**src/rtl/max7219_spi_frame_tx.sv**
```systemverilog
// Serialises one MAX7219 command word (address byte + data byte, MSB first)
// onto DIN/CLK/LOAD. The pin clock is gated from the free-running divider
// clock, so the device sees exactly WORD_W rising edges per frame. DIN only
// changes on falling sck edges, which gives the device a half period of setup
// and hold around each sampling edge.
module max7219_spi_frame_tx #(
  parameter int WORD_W = 16
) (
  input  logic              clk,
  input  logic              rst_n,
  input  logic              sck,
  input  logic              sck_edge,
  input  logic              start,
  input  logic [WORD_W-1:0] data,
  output logic              din,
  output logic              sck_out,
  output logic              load,
  output logic              busy,
  output logic              done
);

  // The counter must be able to hold WORD_W itself (16 edges counted).
  localparam int CNT_W = $clog2(WORD_W + 1);

  typedef enum logic [1:0] {
    IDLE,
    ALIGN,
    SHIFT
  } state_t;

  state_t            state_q, state_d;
  logic [WORD_W-1:0] shreg_q, shreg_d;
  logic [CNT_W-1:0]  bitcnt_q, bitcnt_d;
  logic              sck_q;
  logic              din_q, din_d;
  logic              load_q, load_d;
  logic              done_q, done_d;
  logic              sck_fall;

  // Falling edge of the divider clock, seen one clk after sck drops.
  assign sck_fall = sck_q & ~sck;

  // State register and registered pin outputs.
  always_ff @(posedge clk or negedge rst_n) begin
    if (!rst_n) begin
      state_q  <= IDLE;
      shreg_q  <= '0;
      bitcnt_q <= '0;
      sck_q    <= 1'b0;
      din_q    <= 1'b0;
      load_q   <= 1'b1;
      done_q   <= 1'b0;
    end else begin
      state_q  <= state_d;
      shreg_q  <= shreg_d;
      bitcnt_q <= bitcnt_d;
      sck_q    <= sck;
      din_q    <= din_d;
      load_q   <= load_d;
      done_q   <= done_d;
    end
  end

  // Next-state and shift/count logic for the frame sequencer.
  always_comb begin
    state_d  = state_q;
    shreg_d  = shreg_q;
    bitcnt_d = bitcnt_q;
    din_d    = din_q;
    load_d   = load_q;
    done_d   = 1'b0;

    case (state_q)
      IDLE: begin
        load_d = 1'b1;
        din_d  = 1'b0;
        if (start) begin
          shreg_d = data;
          state_d = ALIGN;
        end
      end

      // Wait for a falling sck so the first bit gets a full low half period
      // of setup before the first gated rising edge.
      ALIGN: begin
        if (sck_fall) begin
          load_d   = 1'b0;
          din_d    = shreg_q[WORD_W-1];
          shreg_d  = shreg_q << 1;
          bitcnt_d = '0;
          state_d  = SHIFT;
        end
      end

      SHIFT: begin
        if (sck_edge) begin
          bitcnt_d = bitcnt_q + CNT_W'(1);
        end
        // Shift decision uses the count from before any same-cycle increment.
        if (sck_fall) begin
          if (bitcnt_q < CNT_W'(WORD_W)) begin
            din_d   = shreg_q[WORD_W-1];
            shreg_d = shreg_q << 1;
          end else begin
            load_d  = 1'b1;
            din_d   = 1'b0;
            done_d  = 1'b1;
            state_d = IDLE;
          end
        end
      end

      default: begin
        state_d = IDLE;
      end
    endcase
  end

  assign din     = din_q;
  assign load    = load_q;
  assign done    = done_q;
  assign sck_out = sck & (state_q == SHIFT);
  // busy covers the done cycle too, even though the FSM is already in IDLE.
  assign busy    = (state_q != IDLE) | done_q;

endmodule

```
**config.mk**
```make
export PLATFORM = asap7
export DESIGN_NAME = max7219_spi_frame_tx
export DESIGN_NICKNAME = d
export VERILOG_FILES = /design/src/rtl/max7219_spi_frame_tx.sv
export SDC_FILE = /design/constraint.sdc
export NUM_CORES = 1
export LEC_CHECK = 0
export BUFFER_PORTS_ARGS = -buffer_cell BUFx2_ASAP7_75t_R
export CORE_ASPECT_RATIO = 1.2
export CORE_MARGIN = 1
export CORE_UTILIZATION = 35
export CORNER = TC
export DETAILED_ROUTE_END_ITERATION = 10
export GPL_TIMING_DRIVEN = 0
export SLEW_MARGIN = 30
export SYNTH_ARGS = -nofsm -noshare
export SYNTH_HDL_FRONTEND = slang
export SYNTH_SLANG_ARGS = --single-unit
export TNS_END_PERCENT = 5
```
**constraint.sdc**
```tcl
# times in ps, capacitances in fF
create_clock -name clk -period 250 [get_ports clk]
set_clock_uncertainty 5 [all_clocks]
set_input_delay 37.5 -clock clk [delete_from_list [all_inputs] [get_ports clk]]
set_output_delay 37.5 -clock clk [all_outputs]
set_load 5 [all_outputs]
```
==> impl_results.md, run 1 <==
* Dominant cell type by area after synthesis: DFFASRHQNx1
* Endpoints failing hold at 0
* Nets at 249
* Clock root cell: BUFx2
* Post-synth top area share at 0.463
* Fmax at 3890 MHz
* Hold Crit Class: primary input to flop
* Die Y at 10.7 µm
* MaxCap Viol Count at 0
* Unique masters post-synth at 28
* WL/cell at 1.46 µm
* CTS tree: built
* H-tree Lvls at 1
* Share of layout cells above drive strength 1 at 0.352
* Syn Std Cell Area at 22.1 µm²
* Final slew viol count at 0
* Cells after Synth at 162
* Crit path DAT at 285 ps
* Setup Viol. Count Final at 17
* Tot GR Track Use at 0.0558
* Die area at 99.0 µm²
* Sink Count at 27
* Post-synthesis sequential area ratio at 0.463
* Syn Area/Cell at 0.136 µm²
* Outcome: finished with violations
* Reg clk slew, reported paths at 44 ps
* Min Clock Period, post-route at 257 ps
* Post-synthesis sequential element count at 27
* Top cells by area, synth: DFFASRHQNx1 (46%), AO21x1 (7.5%), OA21x2 (6.9%)
* Largest net degree at the start of global routing at 28
* Worst EP required at 278 ps
* Die width at 9.25 µm
* Drt pass-1 iters at 3
* Synth Flop Type: DFFASRHQNx1
* CP endpoint kind: flop
* Hpwl dp at 296 µm
* Clk Latency, worst-skew pair at 51 ps
* Site Rows at 31
* RD Place Congestion at 0.528
* First-pass GRT wire length at 711 µm
* Detailed Route Iter0 Violations at 38
* Max FO, Critical Path at 10
* WL final at 421 µm
* Power Total at 786 µW
* Unrepaired setup endpoints after global routing: true
* Measured slew at the worst slew-check pin at 122 ps
* Post-DR vias/cell at 5.67
* Commonest non-fill, non-tap cells in the layout: BUFx2 (31), DFFASRHQNx1 (27), TIEHIx1 (27)
* Final period util at 1.03
* Leakage at 19.2 nW
* Startpoint class of the critical path: flop
* Syn-to-layout area delta at 29.0%
* Commonest non-fill, non-tap cell in the layout: BUFx2
* Failing checks: negative setup slack
* CTS Buf Count at 3
* Vias in the first global route at 1598
* Total grt overflow at 0
* Slew HR at 0.617
* Vias at 1640
* Worst ir drop on vdd at 0.00575 V
* Async S/R FF share, synth at 1.00
* Ant. Diodes at 0
* PnR worst setup slack at -7.01 ps
* DRC at 0
* IO Count at 26
* CTS max path bufs at 2
* P per Cell Area at 27600 nW/µm²
* Number of fill cells at 342
* Setup_tns at -86.5 ps
* Initial Utilization at 0.367
* Port Buffers at 25
* Worst Setup Path Type: flop to flop
* Core area at 60.1 µm²
* Count of yosys warnings during synthesis at 1
* Post-route ant nets at 0
-- report_power, final --
group	internal [mW]	switching (mW)	total [mW]
logic	0.262	0.237	0.499
clock network	0.0164	0.0370	0.0534
registers	0.197	0.0366	0.234
-- final cells by class --
class,count,area [µm²],area share
plain buffers,8,1.04,0.0363
flip-flops and latches,27,10.2,0.359
inverters,26,1.20,0.0419
repair buffers,35,2.80,0.0982
well taps,62,1.81,0.0634
multi-input cells,100,9.96,0.349
clock buffers,4,0.292,0.0102
tie cells,27,1.18,0.0414
-- sequential cells by signal, summed over array words and instances (netlist names) --
signal / cells
shreg_q: 16
state_q: 2
done: 1
sck_q: 1
bitcnt_q: 5
din: 1
load: 1
-- critical path, stage by stage, from the launching register on --
cell and delay, ps:
DFFASRHQNx1 76, BUFx3 27, BUFx6f 16, XNOR2x2 39, BUFx2 35, AO21x1 28, OAI21x1 13
-- per-layer routing --
metal | track usage | wire [µm] | share of wire | up-vias
M7 | 0 | 0 | 0 | -
M6 | 0 | 0 | 0 | 0
M5 | 0.0192 | 15 | 0.036 | 0
M4 | 0.0164 | 33 | 0.078 | 16
M3 | 0.108 | 198 | 0.47 | 76
M2 | 0.129 | 174 | 0.41 | 907
M1 | - | - | - | 641
-- path summary, 6_finish.rpt --
check	startpoint	end	slack, ps	cells past startpoint
max reg2reg	state_q[0]	shreg_q[10]	-7	6
min reg2reg	din	din	62	2
min	start	state_q[0]	6	2
min in group asynchronous	rst_n	shreg_q[3]	9	2
max in group asynchronous	rst_n	load	172	2
max	state_q[0]	shreg_q[10]	-7	6
-- Yosys cell counts, drive strengths merged (3+ instances only) --
cell and n:
OAI21 3, DFFASRHQN 27, AND2 3, AND3 6
OR3 17, BUF 8, OA21 15, NOR2 18
OR4 3, AO21 19, INV 26
-- cell families after synthesis --
family,Yosys count,synth area share
compound gates,42,0.193
simple gates,53,0.222
xor+xnor,4,0.0290
buf+inv,34,0.0838
flops,27,0.463
other cells,1,0.00198
fa+ha+maj,1,0.00660
-- per-stage QoR --
stage	utilization	cell area, µm²	worst slack, ps	std cells	hold slack, ps
after floorplan	-	23.2	7.95	188	5.83
after global placement	0.447	26.9	-12.1	275	44.0
after detailed placement	0.447	26.9	-13.3	275	44.3
after CTS	0.471	28.3	-9.17	288	4.87
after global routing	0.474	28.5	-14.8	289	3.51
final	0.474	28.5	-7.01	289	5.72
-- timing repair --
| action | in CTS | in global routing |
|---|---|---|
| setup buffers | 6 | 1 |
| pin swaps | 2 | 0 |
| hold buffers | 3 | 0 |
| resized for setup | 14 | 4 |
| endpoints found under the hold margin | 27 | 0 |
| setup endpoints to repair | 12 | 17 |
Power figures use the tool's default switching activity.
==> run 2: changes to the inputs <==
--- a/config.mk
+++ b/config.mk
@@ -12,6 +12,8 @@
 export CORNER = TC
 export DETAILED_ROUTE_END_ITERATION = 10
 export GPL_TIMING_DRIVEN = 0
+export MAX_ROUTING_LAYER = M5
+export REMOVE_ABC_BUFFERS = 1
 export SLEW_MARGIN = 30
 export SYNTH_ARGS = -nofsm -noshare
 export SYNTH_HDL_FRONTEND = slang
==> impl_results.md, run 2 (same netlist as run 1, synthesis figures left out) <==
* Outcome: finished with violations (unchanged)
* Failing checks: negative setup slack (unchanged)
* Final period util at 1.04 (was 1.03)
* Drt pass-1 iters at 4 (was 3)
* Hpwl dp at 259 µm (was 296 µm)
* Tot GR Track Use at 0.0735 (was 0.0558)
* RD Place Congestion at 0.541 (was 0.528)
* Core area at 60.1 µm² (unchanged)
* Die area at 99.0 µm² (unchanged)
* Min Clock Period, post-route at 259 ps (was 257 ps)
* Nets at 257 (was 249)
* Die width at 9.25 µm (unchanged)
* Commonest non-fill, non-tap cell in the layout: BUFx2 (unchanged)
* Vias in the first global route at 1635 (was 1598)
* Clk Latency, worst-skew pair at 52 ps (was 51 ps)
* Reg clk slew, reported paths at 47 ps (was 44 ps)
* Sink Count at 27 (unchanged)
* Post-DR vias/cell at 5.46 (was 5.67)
* Fmax at 3860 MHz (was 3890 MHz)
* P per Cell Area at 27500 nW/µm² (was 27600 nW/µm²)
* Unrepaired setup endpoints after global routing: true (unchanged)
* Combinational Power Share at 0.642 (was 0.634)
* WL final at 424 µm (was 421 µm)
* Total grt overflow at 0 (unchanged)
* Clock root cell: BUFx2 (unchanged)
* CTS Buf Count at 3 (unchanged)
* Slew HR at 0.619 (was 0.617)
* Measured slew at the worst slew-check pin at 122 ps (about the same)
* Endpoints failing hold at 0 (unchanged)
* Startpoint class of the critical path: flop (unchanged)
* Post-route cell area at 29.3 µm² (was 28.5 µm²)
* Site Rows at 31 (unchanged)
* Largest registers: shreg_q (16), bitcnt_q (5), state_q (2) (unchanged)
* Fin cells at 297 (was 289)
* Ant. Diodes at 0 (unchanged)
* Setup Viol. Count Final at 14 (was 17)
* Storage cell area at 10.2 µm² (unchanged)
* WL/cell at 1.43 µm (was 1.46 µm)
* Crit path DAT at 216 ps (was 285 ps)
* DRC at 0 (unchanged)
* Port Buffers at 25 (unchanged)
* Post-route ant nets at 0 (unchanged)
* Die Y at 10.7 µm (unchanged)
* Int Power at 492 µW (was 476 µW)
* Leakage at 20.5 nW (was 19.2 nW)
* Multi-input logic area at 10.1 µm² (was 9.96 µm²)
* MaxCap Viol Count at 0 (unchanged)
* Vias at 1623 (was 1640)
* Share of layout cells above drive strength 1 at 0.374 (was 0.352)
* IO Count at 26 (unchanged)
* CP max-delay cell: DFFASRHQNx1 (unchanged)
* Worst ir drop on vdd at 0.00469 V (was 0.00575 V)
* Clock share of power at 0.067 (was 0.068)
* Worst path bufs/invs at 3 (unchanged)
* CTS max path bufs at 2 (unchanged)
* Flop pwr share at 0.291 (was 0.298)
* CP top delay family: flip-flops (was buffers and inverters)
* Commonest non-fill, non-tap cells in the layout: BUFx2 (30), DFFASRHQNx1 (27), TIEHIx1 (27) (was BUFx2 (31), DFFASRHQNx1 (27), TIEHIx1 (27))
* Sw Pwr at 315 µW (was 310 µW)
* Delay of the slowest critical-path stage at 72 ps (was 76 ps)
* PnR worst setup slack at -8.84 ps (was -7.01 ps)
* Initial Utilization at 0.367 (unchanged)
* CP endpoint kind: output pin (was flop)
* Worst Setup Path Type: flop to output pin (was flop to flop)
* Worst EP required at 208 ps (was 278 ps)
* Reg with most FFs: shreg_q (unchanged)
* CTS tree: built (unchanged)
* Max FO, Critical Path at 7 (was 10)
* Detailed Route Iter0 Violations at 54 (was 38)
* Worst hold margin at 4.07 ps (was 5.72 ps)
* Power Total at 807 µW (was 786 µW)
* Final slew viol count at 0 (unchanged)
* Largest register FFs at 16 (unchanged)
* Hold Crit Class: primary input to flop (unchanged)
* Placed inst area at 26.2 µm² (was 26.9 µm²)
* H-tree Lvls at 1 (unchanged)
* Number of fill cells at 362 (was 342)
* First-pass GRT wire length at 726 µm (was 711 µm)
* Inst Count DP at 267 (was 275)
* Sw Ratio at 0.390 (was 0.395)
* Largest net degree at the start of global routing at 28 (unchanged)
* Syn-to-layout area delta at 32.6% (was 29.0%)
* Crit path top cell by count: BUFx6f
* CP Cell Sequence: BUFx6f, BUFx6f, AND3x1, BUFx3 (was BUFx3, BUFx6f, XNOR2x2, BUFx2, AO21x1, OAI21x1)
[run 2: cell count changes in the layout (fill, tap and decap cells not counted)]
cell,change
BUFx3,+7
BUFx2,-1
BUFx4f,+1
INVx2,+1
INVx4,-1
XNOR2x2,+1
[run 2: repair_timing]
| action | in CTS | in global routing |
|---|---|---|
| hold buffers | 3 | 0 |
| setup buffers | 22 | 0 |
| gates cloned | 1 | 0 |
| endpoints found under the setup margin | 23 | 20 |
| hold endpoints to repair | 27 | 0 |
| pin swaps | 11 | 7 |
| gates resized for setup | 8 | 1 |
[run 2: routing by layer]
metal / up-vias / track usage / share of wire / wire length (µm)
M4: 17 / 0.0107 / 0.052 / 22
M1: 658 / - / - / -
M6: 0 / - / 0 / 0
M7: - / - / 0 / 0
M2: 884 / 0.122 / 0.40 / 168
M3: 64 / 0.123 / 0.52 / 219
M5: 0 / 0.0170 / 0.033 / 14
[run 2: stage by stage]
stage | TNS, ps | utilization | setup WS (ps)
3_5_place_dp | -1107 | 0.435 | -71.2
3_3_place_gp | -1125 | 0.435 | -72.1
6_report | -62.8 | 0.487 | -8.84
2_1_floorplan | -410 | - | -32.9
5_1_grt | -175 | 0.487 | -16.8
4_1_cts | -49.9 | 0.487 | -9.32
[run 2: power groups by stage]
stage / sequential [mW] / combinational (mW) / clock, mW
after floorplan: 0.247 / 0.349 / 0
after global placement: 0.253 / 0.396 / 0
after detailed placement: 0.254 / 0.398 / 0
after CTS: 0.235 / 0.518 / 0.0556
after global routing: 0.239 / 0.543 / 0.0583
final: 0.235 / 0.518 / 0.0544
[run 2: final timing paths]
path	depth (start not counted)	from	slack, ps	endpoint
worst min register to register	2	din	62	din
worst max-delay path	4	state_q[0]	-9	sck_out
worst min-delay path	2	start	4	state_q[0]
worst max register to register	5	state_q[1]	-6	bitcnt_q[2]
min in group asynchronous	2	rst_n	8	shreg_q[13]
max in group asynchronous	2	rst_n	172	load
[run 2: cell type report]
class                      count  area share
timing repair buffer          50       0.153
tie                           27      0.0403
clock buffer                   4     0.00996
tap                           62      0.0617
inverter                      26      0.0398
sequential                    27       0.349
multi-input combinational    101       0.345
==> run 3: changes to the inputs <==
--- a/config.mk
+++ b/config.mk
@@ -13,7 +13,9 @@
 export DETAILED_ROUTE_END_ITERATION = 10
 export GPL_TIMING_DRIVEN = 0
 export MAX_ROUTING_LAYER = M5
+export RECOVER_POWER = 100
 export REMOVE_ABC_BUFFERS = 1
+export SKIP_CTS_REPAIR_TIMING = 1
 export SLEW_MARGIN = 30
 export SYNTH_ARGS = -nofsm -noshare
 export SYNTH_HDL_FRONTEND = slang
==> impl_results.md, run 3 (same netlist as run 1, synthesis figures left out) <==
* Failing checks: negative setup slack (unchanged)
* Clk Latency, worst-skew pair at 51 ps (was 52 ps)
* Reg with most FFs: shreg_q (unchanged)
* Endpoints failing hold at 0 (unchanged)
* CP Cell Sequence: BUFx3, BUFx6f, AND3x1, BUFx3 (was BUFx6f, BUFx6f, AND3x1, BUFx3)
* Clock share of power at 0.069 (was 0.067)
* Final period util at 1.10 (was 1.04)
* Sw Ratio at 0.396 (was 0.390)
* Int Power at 467 µW (was 492 µW)
* Syn-to-layout area delta at 30.4% (was 32.6%)
* Leakage at 19.8 nW (was 20.5 nW)
* Final slew viol count at 0 (unchanged)
* Die width at 9.25 µm (unchanged)
* P per Cell Area at 26900 nW/µm² (was 27500 nW/µm²)
* Hpwl dp at 259 µm (unchanged)
* Detailed Route Iter0 Violations at 32 (was 54)
* Sw Pwr at 306 µW (was 315 µW)
* MaxCap Viol Count at 0 (unchanged)
* Power Total at 773 µW (was 807 µW)
* Largest register FFs at 16 (unchanged)
* Ant. Diodes at 0 (unchanged)
* GR Layer Usage M2 at 0.114 (was 0.122)
* Unrepaired setup endpoints after global routing: true (unchanged)
* Commonest non-fill, non-tap cells in the layout: BUFx2 (30), DFFASRHQNx1 (27), TIEHIx1 (27) (unchanged)
* WL final at 417 µm (was 424 µm)
* IO Count at 26 (unchanged)
* Slew HR at 0.612 (was 0.619)
* Port Buffers at 25 (unchanged)
* Combinational Power Share at 0.626 (was 0.642)
* Delay of the slowest critical-path stage at 80 ps (was 72 ps)
* Setup Viol. Count Final at 19 (was 14)
* Measured slew at the worst slew-check pin at 124 ps (was 122 ps)
* Core area at 60.1 µm² (unchanged)
* Min Clock Period, post-route at 274 ps (was 259 ps)
* Tot GR Track Use at 0.0655 (was 0.0735)
* GRT Max-Usage Layer: M2 (was M3)
* Hold Crit Class: primary input to flop (unchanged)
* M4 global-route usage at 0.0102 (was 0.0107)
* Reg clk slew, reported paths at 46 ps (was 47 ps)
* M3 Usage GRT at 0.103 (was 0.123)
* Vias in the first global route at 1480 (was 1635)
* First-pass GRT wire length at 650 µm (was 726 µm)
* Share of layout cells above drive strength 1 at 0.359 (was 0.374)
* CP endpoint kind: output pin (unchanged)
* Worst EP required at 208 ps (about the same)
* CTS max path bufs at 2 (unchanged)
* CP max-delay cell: DFFASRHQNx1 (unchanged)
* Initial Utilization at 0.367 (unchanged)
* Worst path bufs/invs at 3 (unchanged)
* Number of fill cells at 360 (was 362)
* Post-route ant nets at 0 (unchanged)
* Commonest non-fill, non-tap cell in the layout: BUFx2 (unchanged)
* WL/cell at 1.42 µm (was 1.43 µm)
* Flop pwr share at 0.305 (was 0.291)
* Nets at 253 (was 257)
* Crit path DAT at 231 ps (was 216 ps)
* Max FO, Critical Path at 5 (was 7)
* CTS tree: built (unchanged)
* Worst Setup Path Type: flop to output pin (unchanged)
* Outcome: finished with violations (unchanged)
* Place WS at -71.2 ps (unchanged)
* Crit path top cell by count: BUFx3 (was BUFx6f)
* Largest net degree at the start of global routing at 32 (was 28)
* CP top delay family: flip-flops (unchanged)
* Vias at 1612 (was 1623)
* Final Core Density at 0.479 (was 0.487)
* Die Y at 10.7 µm (unchanged)
* Largest registers: shreg_q (16), bitcnt_q (5), state_q (2) (unchanged)
* Total grt overflow at 0 (unchanged)
* Worst ir drop on vdd at 0.00517 V (was 0.00469 V)
* Worst hold margin at 5.12 ps (was 4.07 ps)
* Startpoint class of the critical path: flop (unchanged)
* Site Rows at 31 (unchanged)
* RD Place Congestion at 0.541 (unchanged)
* Clock root cell: BUFx2 (unchanged)
* Die area at 99.0 µm² (unchanged)
* CTS Buf Count at 3 (unchanged)
* DRC at 0 (unchanged)
* H-tree Lvls at 1 (unchanged)
* Fmax at 3650 MHz (was 3860 MHz)
* Post-DR vias/cell at 5.50 (was 5.46)
* PnR worst setup slack at -24.0 ps (was -8.84 ps)
* Drt pass-1 iters at 4 (unchanged)
* Sink Count at 27 (unchanged)
==> run 3: changes by cell type in the layout (fill, tap and decap cells not counted), sizes merged <==
cell | before | now
BUF | 54 | 50
==> run 3: routing by layer <==
layer	routed length (µm)	up-vias
M7	0	-
M5	14	0
M1	-	650
M6	0	0
M4	18	17
M3	206	57
M2	177	888
==> run 3: worst paths after layout <==
kind | from | to | slack, ps | cells past startpoint
worst max-delay path | state_q[0] | sck_out | -24 | 4
worst min-delay path | start | state_q[0] | 5 | 2
worst max register to register | state_q[0] | shreg_q[11] | -22 | 6
worst min register to register | din | din | 62 | 2
max in group asynchronous | rst_n | load | 172 | 2
min in group asynchronous | rst_n | shreg_q[8] | 6 | 2
==> run 3: worst register-to-register path, delay by kind of cell, from the launching register on <==
kind                   cells  stage delay [ps]
DFF                        1               82
and+or+nand+nor            1               17
AOI/OAI and AO/OA          2               66
buffers and inverters      3               86
==> run 3: final cells by class <==
type                       count  area (µm²)  area share
sequential                    27        10.2       0.355
multi-input combinational    101        10.1       0.351
timing repair buffer          46        3.99       0.139
tap                           62        1.81      0.0628
tie                           27        1.18      0.0410
inverter                      26        1.17      0.0405
clock buffer                   4       0.292      0.0101
==> run 3: power groups by stage <==
stage          combinational (mW)  sequential [mW]  clock, mW
2_1_floorplan               0.349            0.247          0
3_3_place_gp                0.396            0.253          0
3_5_place_dp                0.398            0.254          0
4_1_cts                     0.400            0.249     0.0556
5_1_grt                     0.508            0.240     0.0577
6_report                    0.484            0.236     0.0533
==> run 3: metrics by stage <==
step,instances,setup TNS (ps),cell area [µm²]
2_1_floorplan,180,-410,22.5
3_3_place_gp,267,-1125,26.2
3_5_place_dp,267,-1107,26.2
4_1_cts,271,-1301,26.4
5_1_grt,293,-464,28.8
6_report,293,-348,28.8
